==> src/rtl/mm_region_overlap.sv <==
// Half-open interval intersection test on unwrapped region ends.
module mm_region_overlap #(
  parameter int END_W = 11
) (
  input  logic [END_W-1:0] b1,
  input  logic [END_W-1:0] e1,
  input  logic [END_W-1:0] b2,
  input  logic [END_W-1:0] e2,
  output logic             overlap
);

  assign overlap = (b1 < e2) && (b2 < e1);

endmodule

==> config.mk <==
export PLATFORM = ihp-sg13g2
export DESIGN_NAME = mm_region_overlap
export DESIGN_NICKNAME = d
export VERILOG_FILES = /design/src/rtl/mm_region_overlap.sv
export SDC_FILE = /design/constraint.sdc
export NUM_CORES = 1
export LEC_CHECK = 0
export ABC_AREA = 1
export BUFFER_PORTS_ARGS = -buffer_cell sg13g2_buf_4
export CAP_MARGIN = 20
export CORE_AREA = 20 20 83 86
export DETAILED_ROUTE_END_ITERATION = 7
export DIE_AREA = 0 0 103 106
export GPL_ROUTABILITY_DRIVEN = 0
export PLACE_DENSITY = 0.49
export SYNTH_ARGS = -nofsm -noshare
export SYNTH_HDL_FRONTEND = slang
export SYNTH_SLANG_ARGS = --single-unit
==> constraint.sdc <==
create_clock -name vclk -period 1.2
set_clock_uncertainty 0.15 [all_clocks]
set_input_delay 0.18 -clock vclk [all_inputs]
set_output_delay 0.18 -clock vclk [all_outputs]
set_load 0.05 [all_outputs]
==> flow_summary.rst, run 1 <==
.. list-table::
   :header-rows: 1

   * - Metric
     - Value
   * - Status
     - finished, violations left
   * - Violations in the final reports
     - setup timing
   * - Number of nets produced by synthesis
     - 137
   * - Static power due to leakage
     - between 0.1 and 0.15 uW
   * - Vias per cell
     - between 4 and 5
   * - Placeable Area
     - 0.00377 mm2
   * - Worst IR drop on VDD
     - 1.02 mV
   * - Critical path capture point type
     - output pin
   * - DRT Wirelength
     - roughly 2600 um
   * - Worst Tran Pin Value
     - 132 ps
   * - Data arrival at the endpoint of the critical path
     - between 900 and 1000 ps
   * - Vias in the first global route
     - 667
   * - RSZ-0062 raised after global routing
     - yes
   * - Count of final hold-check violations
     - 0
   * - Mapped Area
     - 771 um2
   * - Synthesis-to-layout area growth
     - 113%
   * - Total internal power
     - roughly 140 uW
   * - Number of pins exceeding their max-slew limit in the final report
     - 0
   * - GRT overflow
     - 0
   * - Crit path kind
     - input pin to output pin
   * - Detail Placement HPWL
     - about 2300 um
   * - Avg Cell Area, Syn
     - 8.29 um2
   * - Largest stage delay on the critical path
     - 110 ps
   * - Number of placed cells counting well taps
     - 140
   * - Power of the combinational group
     - 222 uW
   * - DRT Metal2 WL
     - 1770 um
   * - Switch Pwr
     - 84.2 uW
   * - Multiplexer fraction of the synthesized cell area
     - 0%
   * - Total via count in the routed design
     - 595
   * - Leading cell types in the layout, fill and taps excluded
     - buf_4, nand2_2, inv_1
   * - Non-Filler Instances
     - 140
   * - Cell types with the largest area share after synthesis
     - nand2_1, inv_1, nand2_2
   * - Switching Share
     - 37.9%
   * - Cell repeated most along the worst path
     - nand2_2
   * - Post-Place Cell Area
     - 0.00144 mm2
   * - Initial core utilization
     - 20.4%
   * - Synthesized-area fraction occupied by and/or/nand/nor cells
     - 63.3%
   * - Largest power group
     - combinational logic
   * - Number of cell rows
     - 16
   * - Number of unique standard cell types used by synthesis
     - 14
   * - Share of post-route cells with drive strength above 1
     - 60.7%
   * - Cell area after layout
     - 0.00164 mm2
   * - Highest routed layer
     - Metal3
   * - Yosys synthesis warning count
     - 0
   * - Sequential fraction of design power
     - 0%
   * - Least setup slack across all paths after layout
     - -79.0 ps
   * - Final hold slack
     - approximately 550 ps
   * - Combinational family with the most area after synthesis
     - simple AND/OR/NAND/NOR gates
   * - Cell with the biggest individual delay on the critical path
     - nor2b_2
   * - Routed wire length per instance
     - 18.9 um
   * - Total inserted antenna cells
     - 0
   * - Pins over their fanout limit
     - 0
   * - Area share of the largest cell type after synthesis
     - a little under a quarter
   * - Count of filler cells inserted in the layout
     - ~260
   * - Max capacitance violation total
     - 0
   * - Most area-hungry cell type in the Yosys netlist
     - nand2_1
   * - Flip-flop and latch power
     - 0 uW
   * - Crit path required time
     - slightly below 900 ps
   * - Largest net degree at the start of global routing
     - 3
   * - Power share of the combinational group
     - 99.9%
   * - Number of iterations in the first detailed-routing pass
     - 3
   * - Post-CTS setup repair buffer count
     - 0
   * - GRT Overall Usage
     - 3.28%
   * - Post-synthesis xor/xnor area fraction
     - 0%
   * - Final-stage net count
     - roughly 190
   * - Overall die height
     - roughly 110 um
   * - Min cycle time layout
     - 1280 ps
   * - Total power per unit cell area
     - 135 mW/mm2
   * - Share of the yosys chip area belonging to registers
     - 0%
   * - Number of tap cells added at floorplan
     - 0
   * - Number of design-rule violations left by the first detailed-router iteration
     - 14
   * - Cells along the critical path
     - buf_16 -> inv_8 -> nor2_2 -> nor2_2 -> nand2_2 -> nand2_2 -> nand2_2 -> nand2_2 -> nand2_2 -> nand2_2 -> nand2_2 -> nand2_2 -> nand2_2 -> nand2_2 -> nor2b_2 -> buf_8
   * - Max Fanout on Critical Path
     - 2
   * - Max Freq
     - 782 MHz
   * - Residual antenna-violating net count after detailed routing
     - 0
   * - Drt drc
     - 0
   * - Setup violations, final
     - 1
   * - Most common cell after layout, fill and taps aside
     - buf_4
   * - Initial antenna violation count
     - 0
   * - X dimension of the die
     - 103 um
   * - Aggregate negative setup slack
     - -79.0 ps
   * - Seq cells
     - 0
   * - Number of standard cells after synthesis
     - 93
   * - Metal3 layer wire length in the routed design
     - 873 um
   * - Port Buffer Count
     - 45
   * - Top-Level Pins
     - 45
   * - Worst slack after detailed placement
     - -125 ps
   * - Die Footprint
     - around 0.011 mm2
   * - Global-route wire length before repair
     - 4100 um
   * - Metal4 wire length
     - 0 um
   * - Max-slew headroom at the worst pin
     - 94.8%
   * - Count of clock-net buffers in the final layout
     - 0
   * - Flip-flop and latch area
     - 0 um2
   * - Sort of element at the start of the critical path
     - input pin
   * - Min-Delay Path Class
     - input pin to output pin
   * - Post-synthesis compound-gate area fraction
     - 16.9%
   * - Final cycle utilization of the critical path
     - 107%
[metrics by stage]
step | power [uW] | util (%)
final | 222 | 43.6
after detailed placement | 181 | 38.2
after floorplan | 79.6 | -
after CTS | 194 | 39.8
after global routing | 242 | 43.6
after global placement | 179 | 38.2
[per-layer routing]
metal	vias to the layer above	GRT usage [%]
Metal5	-	0
Metal4	0	0
Metal3	0	4.38
Metal2	223	9.56
Metal1	372	-
[timing repair]
action	in CTS	in global routing
endpoints found under the hold margin	0	0
gates resized for setup	7	23
hold buffers	0	0
pin swaps	4	6
setup endpoints to repair	1	1
[path summary, 6_finish.rpt]
path              slack, ps  endpoint    from  cells past startpoint
setup / recovery        -80   overlap   b2[1]                     16
hold / removal          550   overlap  e2[10]                      6
[power groups by stage]
stage / combinational [uW] / clock, uW / sequential (uW)
5_1_grt: 242 / 0 / 0
2_1_floorplan: 79.6 / 0 / 0
3_3_place_gp: 179 / 0 / 0
3_5_place_dp: 181 / 0 / 0
4_1_cts: 194 / 0 / 0
[logic make-up (layout without fill, tap and decap cells)]
| group | after synthesis | in the layout |
|---|---|---|
| buffers and inverters | 24 | 71 |
| AO/OA/AOI/OAI | 13 | 13 |
| AND/OR/NAND/NOR | 56 | 56 |
[cell type report]
| type | count | area [um2] | share of cell area [%] |
|---|---|---|---|
| inverters | 24 | 181 | 11.0 |
| repair buffers | 47 | 778 | 47.4 |
| multi-input cells | 69 | 684 | 41.6 |
[cell usage after synthesis]
cell,n
a21oi_1,2
a22oi_1,7
inv_1,18
inv_2,3
inv_4,3
nand2_1,24
nand2_2,9
nand2b_1,6
nor2_1,4
nor2_2,6
nor2b_1,4
nor2b_2,1
nor3_1,2
o21ai_1,4
[critical path, delay by kind of cell]
family,cells,cell delay [ps]
buf+inv,3,180
simple gates,13,580
(Power assumes the default switching activity.)
==> run 2: changes to the inputs <==
Settings changed: CELL_PAD_IN_SITES_DETAIL_PLACEMENT set to 1, CELL_PAD_IN_SITES_GLOBAL_PLACEMENT set to 2, CORE_AREA 20 20 83 86 to 20 20 87 90, DIE_AREA 0 0 103 106 to 0 0 107 110, PLACE_DENSITY 0.49 to 0.84.
==> flow_summary.rst, run 2 (synthesized netlist as in run 1, its figures left out) <==
.. list-table::
   :header-rows: 1

   * - Metric
     - Value
   * - Vias per cell
     - 4.39 (was 4.25)
   * - Final-stage net count
     - 186 (unchanged)
   * - Synthesis-to-layout area growth
     - 102% (was 113%)
   * - Routed wire length per instance
     - 19.6 um (was 18.9 um)
   * - Total inserted antenna cells
     - 0 (unchanged)
   * - Static power due to leakage
     - 0.172 uW (was 0.147 uW)
   * - Flip-flop and latch area
     - 0 um2 (unchanged)
   * - Detail Placement HPWL
     - 2620 um (was 2310 um)
   * - Crit path kind
     - input pin to output pin (unchanged)
   * - Max Freq
     - 775 MHz (was 782 MHz)
   * - GRT overflow
     - 0 (unchanged)
   * - Post-CTS setup repair buffer count
     - 0 (unchanged)
   * - Number of pins exceeding their max-slew limit in the final report
     - 0 (unchanged)
   * - Pins over their fanout limit
     - 0 (unchanged)
   * - X dimension of the die
     - 107 um (was 103 um)
   * - Largest stage delay on the critical path
     - 110 ps (about the same)
   * - Switching Share
     - 37.4% (was 37.9%)
   * - Crit path required time
     - 870 ps (about the same)
   * - Sequential fraction of design power
     - 0% (about the same)
   * - Worst IR drop on VDD
     - 0.761 mV (was 1.02 mV)
   * - Status
     - finished, violations left (unchanged)
   * - Initial core utilization
     - 18.0% (was 20.4%)
   * - Max-slew headroom at the worst pin
     - 95.3% (was 94.8%)
   * - Vias in the first global route
     - 718 (was 667)
   * - GRT Overall Usage
     - 3.19% (was 3.28%)
   * - Count of final hold-check violations
     - 0 (unchanged)
   * - Switch Pwr
     - 76.7 uW (was 84.2 uW)
   * - Share of post-route cells with drive strength above 1
     - 51.4% (was 60.7%)
   * - Worst Tran Pin Value
     - 117 ps (was 132 ps)
   * - Top-Level Pins
     - 45 (unchanged)
   * - Total internal power
     - 128 uW (was 138 uW)
   * - Placeable Area
     - 0.00429 mm2 (was 0.00377 mm2)
   * - Count of clock-net buffers in the final layout
     - 0 (unchanged)
   * - Port Buffer Count
     - 45 (unchanged)
   * - Power of the combinational group
     - 205 uW (was 222 uW)
   * - Max capacitance violation total
     - 0 (unchanged)
   * - Number of design-rule violations left by the first detailed-router iteration
     - 5 (was 14)
   * - Critical path capture point type
     - output pin (unchanged)
   * - Final cycle utilization of the critical path
     - 107% (about the same)
   * - Least setup slack across all paths after layout
     - -89.9 ps (was -79.0 ps)
   * - Share of the core filled with cells in the final layout
     - 36.4% (was 43.6%)
   * - RSZ-0062 raised after global routing
     - yes (unchanged)
   * - Min cycle time layout
     - 1290 ps (was 1280 ps)
   * - Cell with the biggest individual delay on the critical path
     - nor2b_2 (unchanged)
   * - Power share of the combinational group
     - 99.9% (about the same)
   * - Number of iterations in the first detailed-routing pass
     - 2 (was 3)
   * - Global-route wire length before repair
     - 4260 um (was 4100 um)
   * - Min-Delay Path Class
     - input pin to output pin (unchanged)
   * - Initial antenna violation count
     - 0 (unchanged)
   * - Total via count in the routed design
     - 615 (was 595)
   * - Cell repeated most along the worst path
     - nand2_1 (was nand2_2)
   * - DRT Wirelength
     - 2740 um (was 2640 um)
   * - Final hold slack
     - 553 ps (about the same)
   * - Max Fanout on Critical Path
     - 2 (unchanged)
   * - Cells along the critical path
     - buf_8 -> inv_4 -> nand2_2 -> nand2_2 -> nand2_1 -> nand2_1 -> nand2_1 -> nand2_1 -> nand2_1 -> nand2_1 -> nand2_1 -> nand2_1 -> nand2_1 -> nand2_1 -> nor2b_2 -> buf_8 (was buf_16 -> inv_8 -> nor2_2 -> nor2_2 -> nand2_2 -> nand2_2 -> nand2_2 -> nand2_2 -> nand2_2 -> nand2_2 -> nand2_2 -> nand2_2 -> nand2_2 -> nand2_2 -> nor2b_2 -> buf_8)
   * - Leading cell types in the layout, fill and taps excluded
     - buf_4, nand2_1, inv_1 (was buf_4, nand2_2, inv_1)
   * - Largest net degree at the start of global routing
     - 3 (unchanged)
   * - Number of tap cells added at floorplan
     - 0 (unchanged)
   * - Flip-flop and latch power
     - 0 uW
   * - Total power per unit cell area
     - 132 mW/mm2 (was 135 mW/mm2)
   * - Data arrival at the endpoint of the critical path
     - 960 ps (was 950 ps)
   * - Setup violations, final
     - 1 (unchanged)
   * - Overall die height
     - 110 um (was 106 um)
   * - Largest power group
     - combinational logic (unchanged)
   * - Residual antenna-violating net count after detailed routing
     - 0 (unchanged)
   * - Seq cells
     - 0 (unchanged)
   * - Die Footprint
     - 0.0118 mm2 (was 0.0109 mm2)
   * - Violations in the final reports
     - setup timing (unchanged)
   * - Number of cell rows
     - 17 (was 16)
   * - Drt drc
     - 0 (unchanged)
   * - Most common cell after layout, fill and taps aside
     - buf_4 (unchanged)
   * - Sort of element at the start of the critical path
     - input pin (unchanged)
## run 2: what timing repair did
action                                 in CTS  in global routing
setup endpoints to repair                   1                  1
hold buffers                                0                  0
endpoints found under the hold margin       0                  0
pin swaps                                   6                  2
gates resized for setup                    11                  3
cloned                                      0                  0
## run 2: metal layers
layer | track usage (%) | vias to the layer above | wire length (um)
Metal1 | - | 372 | -
Metal2 | 7.70 | 243 | 1510
Metal3 | 5.29 | 0 | 1230
Metal4 | 0 | 0 | 0
Metal5 | 0 | - | 0
## run 2: power groups by stage
stage / Combinational, uW / Clock [uW] / Sequential, uW
after floorplan: 79.6 / 0 / 0
after CTS: 204 / 0 / 0
after detailed placement: 184 / 0 / 0
after global placement: 180 / 0 / 0
after global routing: 224 / 0 / 0
## run 2: final timing paths
| path | slack (ps) | depth (start not counted) | start | to |
|---|---|---|---|---|
| setup / recovery | -90 | 16 | b2[1] | overlap |
| hold / removal | 550 | 6 | e2[10] | overlap |
## run 2: layout make-up
cell class / count / area, um2
fillers: 333 / 2730
repair buffers: 47 / 748
multi-input cells: 69 / 637
inverters: 24 / 174
## run 2: per-stage QoR
step	instances	total power (uW)	setup slack [ps]	cell area, um2	setup TNS (ps)
floorplan	93	79.6	-2.58	775	-2.58
global placement	140	180	-112	1440	-112
detailed placement	140	184	-142	1440	-142
CTS	140	204	-106	1540	-106
global route	140	224	-185	1560	-185
finish	140	205	-89.9	1560	-89.9
## run 2: worst max-delay path: cells and delay by family
family,cells,cell delay [ps]
simple gates,13,600
buf+inv,3,190
==> run 3: changes to the inputs <==
Settings changed: ABC_AREA 1 to unset, CORE_AREA 20 20 87 90 to 20 20 84 87, DIE_AREA 0 0 107 110 to 0 0 104 107, PLACE_DENSITY 0.84 to 0.86, RECOVER_POWER set to 25.
Clock period 1.2 ns to 1.4 ns, I/O delays scaled along.
==> flow_summary.rst, run 3 <==
.. list-table::
   :header-rows: 1

   * - Metric
     - Value
   * - Status
     - complete, no violations (was finished, violations left)
   * - Number of unique standard cell types used by synthesis
     - 16 (was 14)
   * - Count of cells along the worst hold path
     - 5 (was 6)
   * - Multiplexer fraction of the synthesized cell area
     - 0% (unchanged)
   * - Overall die height
     - 107 um (was 110 um)
   * - Largest power group
     - combinational logic (unchanged)
   * - Power of the combinational group
     - 150 uW (was 205 uW)
   * - Mapped Area
     - 709 um2 (was 771 um2)
   * - Residual antenna-violating net count after detailed routing
     - 0 (unchanged)
   * - Routed wire length per instance
     - 23.8 um (was 19.6 um)
   * - Avg Cell Area, Syn
     - 9.10 um2 (was 8.29 um2)
   * - Most instantiated cells after synthesis
     - inv_1, o21ai_1, nand2b_1 (was nand2_1, inv_1, nand2_2)
   * - Most instantiated library cell after synthesis
     - inv_1 (was nand2_1)
   * - Drt drc
     - 0 (unchanged)
   * - Cell types with the largest area share after synthesis
     - o21ai_1, nand2b_1, nor2b_1 (was nand2_1, inv_1, nand2_2)
   * - Most common cell after layout, fill and taps aside
     - buf_4 (unchanged)
   * - Critical path capture point type
     - output pin (unchanged)
   * - Number of tap cells added at floorplan
     - 0 (unchanged)
   * - Flip-flop and latch area
     - 0 um2 (unchanged)
   * - Area share of the largest cell type after synthesis
     - 17.9% (was 22.6%)
   * - Switch Pwr
     - 56.6 uW (was 76.7 uW)
   * - Number of design-rule violations left by the first detailed-router iteration
     - 14 (was 5)
   * - Non-Filler Instances
     - 123 (was 140)
   * - Synthesized-area fraction occupied by and/or/nand/nor cells
     - 44.0% (was 63.3%)
   * - Global-route wire length before repair
     - 4500 um (was 4260 um)
   * - Crit path required time
     - 1040 ps (was 870 ps)
   * - Synthesis-to-layout area growth
     - 92.1% (was 102%)
   * - Yosys synthesis warning count
     - 0 (unchanged)
   * - Initial core utilization
     - 17.3% (was 18.0%)
   * - Min cycle time layout
     - 1340 ps
   * - Share of the yosys chip area belonging to registers
     - 0% (unchanged)
   * - Min-Delay Path Class
     - input pin to output pin (unchanged)
   * - DRT Wirelength
     - 2920 um (was 2740 um)
   * - Most area-hungry cell type in the Yosys netlist
     - o21ai_1 (was nand2_1)
   * - Data arrival at the endpoint of the critical path
     - 980 ps (was 960 ps)
   * - Setup violations, final
     - 0 (was 1)
   * - Max Freq
     - 749 MHz
   * - Final hold slack
     - 594 ps (was 553 ps)
   * - Initial antenna violation count
     - 0 (unchanged)
   * - Share of post-route cells with drive strength above 1
     - 37.4% (was 51.4%)
   * - Worst Tran Pin Value
     - 171 ps (was 117 ps)
   * - Total via count in the routed design
     - 620 (was 615)
   * - Count of final hold-check violations
     - 0 (unchanged)
   * - Max Fanout on Critical Path
     - 2 (unchanged)
   * - Flip-flop and latch power
     - 0 uW
   * - Number of nets produced by synthesis
     - 122 (was 137)
   * - Die Footprint
     - 0.0111 mm2 (was 0.0118 mm2)
   * - Hold EP
     - overlap (unchanged)
   * - Aggregate negative setup slack
     - 0 ps (was -89.9 ps)
   * - Crit path kind
     - input pin to output pin (unchanged)
   * - Detail Placement HPWL
     - 2780 um (was 2620 um)
   * - Largest net degree at the start of global routing
     - 4 (was 3)
   * - Worst IR drop on VDD
     - 0.641 mV (was 0.761 mV)
   * - Post-synthesis xor/xnor area fraction
     - 6.14% (was 0%)
   * - Pins over their fanout limit
     - 0 (unchanged)
   * - Seq cells
     - 0 (unchanged)
   * - GRT Overall Usage
     - 3.60% (was 3.19%)
   * - Final cycle utilization of the critical path
     - a little over nine tenths
   * - Leading cell types in the layout, fill and taps excluded
     - buf_4, inv_1, o21ai_1 (was buf_4, nand2_1, inv_1)
   * - Startpoint of the lowest-slack hold path
     - b2[10] (was e2[10])
   * - Number of standard cells after synthesis
     - 78 (was 93)
   * - Total inserted antenna cells
     - 0 (unchanged)
   * - Switching Share
     - 37.8% (was 37.4%)
   * - Final-stage net count
     - 169 (was 186)
   * - X dimension of the die
     - 104 um (was 107 um)
   * - DRT Metal2 WL
     - 1530 um (was 1510 um)
   * - Power share of the combinational group
     - 99.9% (about the same)
   * - Total power per unit cell area
     - 110 mW/mm2 (was 132 mW/mm2)
   * - Least setup slack across all paths after layout
     - 64.6 ps (was -89.9 ps)
   * - Vias in the first global route
     - 694 (was 718)
   * - Port Buffer Count
     - 45 (unchanged)
   * - Metal4 wire length
     - 0 um (unchanged)
   * - Number of pins exceeding their max-slew limit in the final report
     - 0 (unchanged)
   * - Post-synthesis compound-gate area fraction
     - 38.4% (was 16.9%)
   * - Sequential fraction of design power
     - 0% (about the same)
   * - Metal3 layer wire length in the routed design
     - 1390 um (was 1230 um)
   * - Top-Level Pins
     - 45 (unchanged)
   * - Sort of element at the start of the critical path
     - input pin (unchanged)
   * - RSZ-0062 raised after global routing
     - yes (unchanged)
   * - Number of iterations in the first detailed-routing pass
     - 4 (was 2)
   * - Worst slack after detailed placement
     - 41.7 ps (was -142 ps)
   * - Number of placed cells counting well taps
     - 123 (was 140)
   * - Placeable Area
     - 0.00410 mm2 (was 0.00429 mm2)
   * - Max-slew headroom at the worst pin
     - 93.2% (was 95.3%)
   * - GRT overflow
     - 0 (unchanged)
   * - Max capacitance violation total
     - 0 (unchanged)
   * - Count of clock-net buffers in the final layout
     - 0 (unchanged)
   * - Static power due to leakage
     - 0.170 uW (was 0.172 uW)
   * - Total internal power
     - 93.0 uW (was 128 uW)
   * - Vias per cell
     - 5.04 (was 4.39)
   * - Number of cell rows
     - 17 (unchanged)
   * - Combinational family with the most area after synthesis
     - simple AND/OR/NAND/NOR gates (unchanged)
==> run 3: cell count changes in the layout (fill, tap and decap cells not counted), moves of 3 or more <==
| cell | before | now |
|---|---|---|
| a22oi_1 | 7 | 2 |
| nand2b_1 | 6 | 11 |
| inv_4 | 3 | 0 |
| nor2_2 | 6 | 0 |
| inv_1 | 18 | 15 |
| buf_4 | 41 | 45 |
| nor2_1 | 4 | 0 |
| a221oi_1 | 0 | 6 |
| o21ai_1 | 4 | 14 |
| nand2_1 | 19 | 7 |
| nand2_2 | 14 | 0 |
| nor2b_1 | 4 | 10 |
==> run 3: how the worst max path moves through the flow <==
stage / from / endpoint / slack [ps] / cells past startpoint
after floorplan: e1[0] / overlap / -70 / 5
after global placement: e1[0] / overlap / 60 / 7
after detailed placement: e1[4] / overlap / 40 / 7
after CTS: e1[4] / overlap / 40 / 7
after global routing: e1[0] / overlap / -40 / 7
final: e1[0] / overlap / 60 / 7
==> run 3: final cells by class <==
type	instances	area, um2
inverter	15	81.6
timing repair buffer	45	653
fill	329	2740
multi-input combinational	63	628
==> run 3: critical path, stage by stage <==
cell	delay (ps)
buf_4	60
nor2b_2	100
o21ai_1	60
a221oi_1	130
o21ai_1	80
a221oi_1	140
buf_4	170
==> run 3: cells by family (layout without fill, tap and decap cells) <==
group           Yosys count  in the layout
simple gates             34             34
xor+xnor                  3              3
compound gates           26             26
buf+inv                  15             60
==> run 3: routing by layer <==
layer / vias to the layer above / share of wire [%] / global-route usage, %
Metal2: 262 / 52 / 8.93
Metal5: - / 0 / 0
Metal1: 358 / - / -
Metal4: 0 / 0 / 0
Metal3: 0 / 48 / 5.91
==> run 3: power groups by stage <==
stage                     logic [uW]  clock network [uW]  registers [uW]
after CTS                        151                   0               0
after floorplan                 58.7                   0               0
after global routing             164                   0               0
after global placement           146                   0               0
after detailed placement         150                   0               0
==> run 3: repair_timing <==
| action | CTS | global route |
|---|---|---|
| endpoints found under the setup margin | 0 | 1 |
| hold buffers | 0 | 0 |
| hold endpoints to repair | 0 | 0 |
| setup buffers | 0 | 0 |
| resized for setup | 0 | 0 |
==> run 3: per-stage QoR <==
stage / total power [uW] / area, um2 / util, %
global placement: 146 / 1360 / 33.2
global route: 164 / 1360 / 33.2
finish: 150 / 1360 / 33.2
floorplan: 58.7 / 709 / -
detailed placement: 150 / 1360 / 33.2
CTS: 151 / 1360 / 33.2
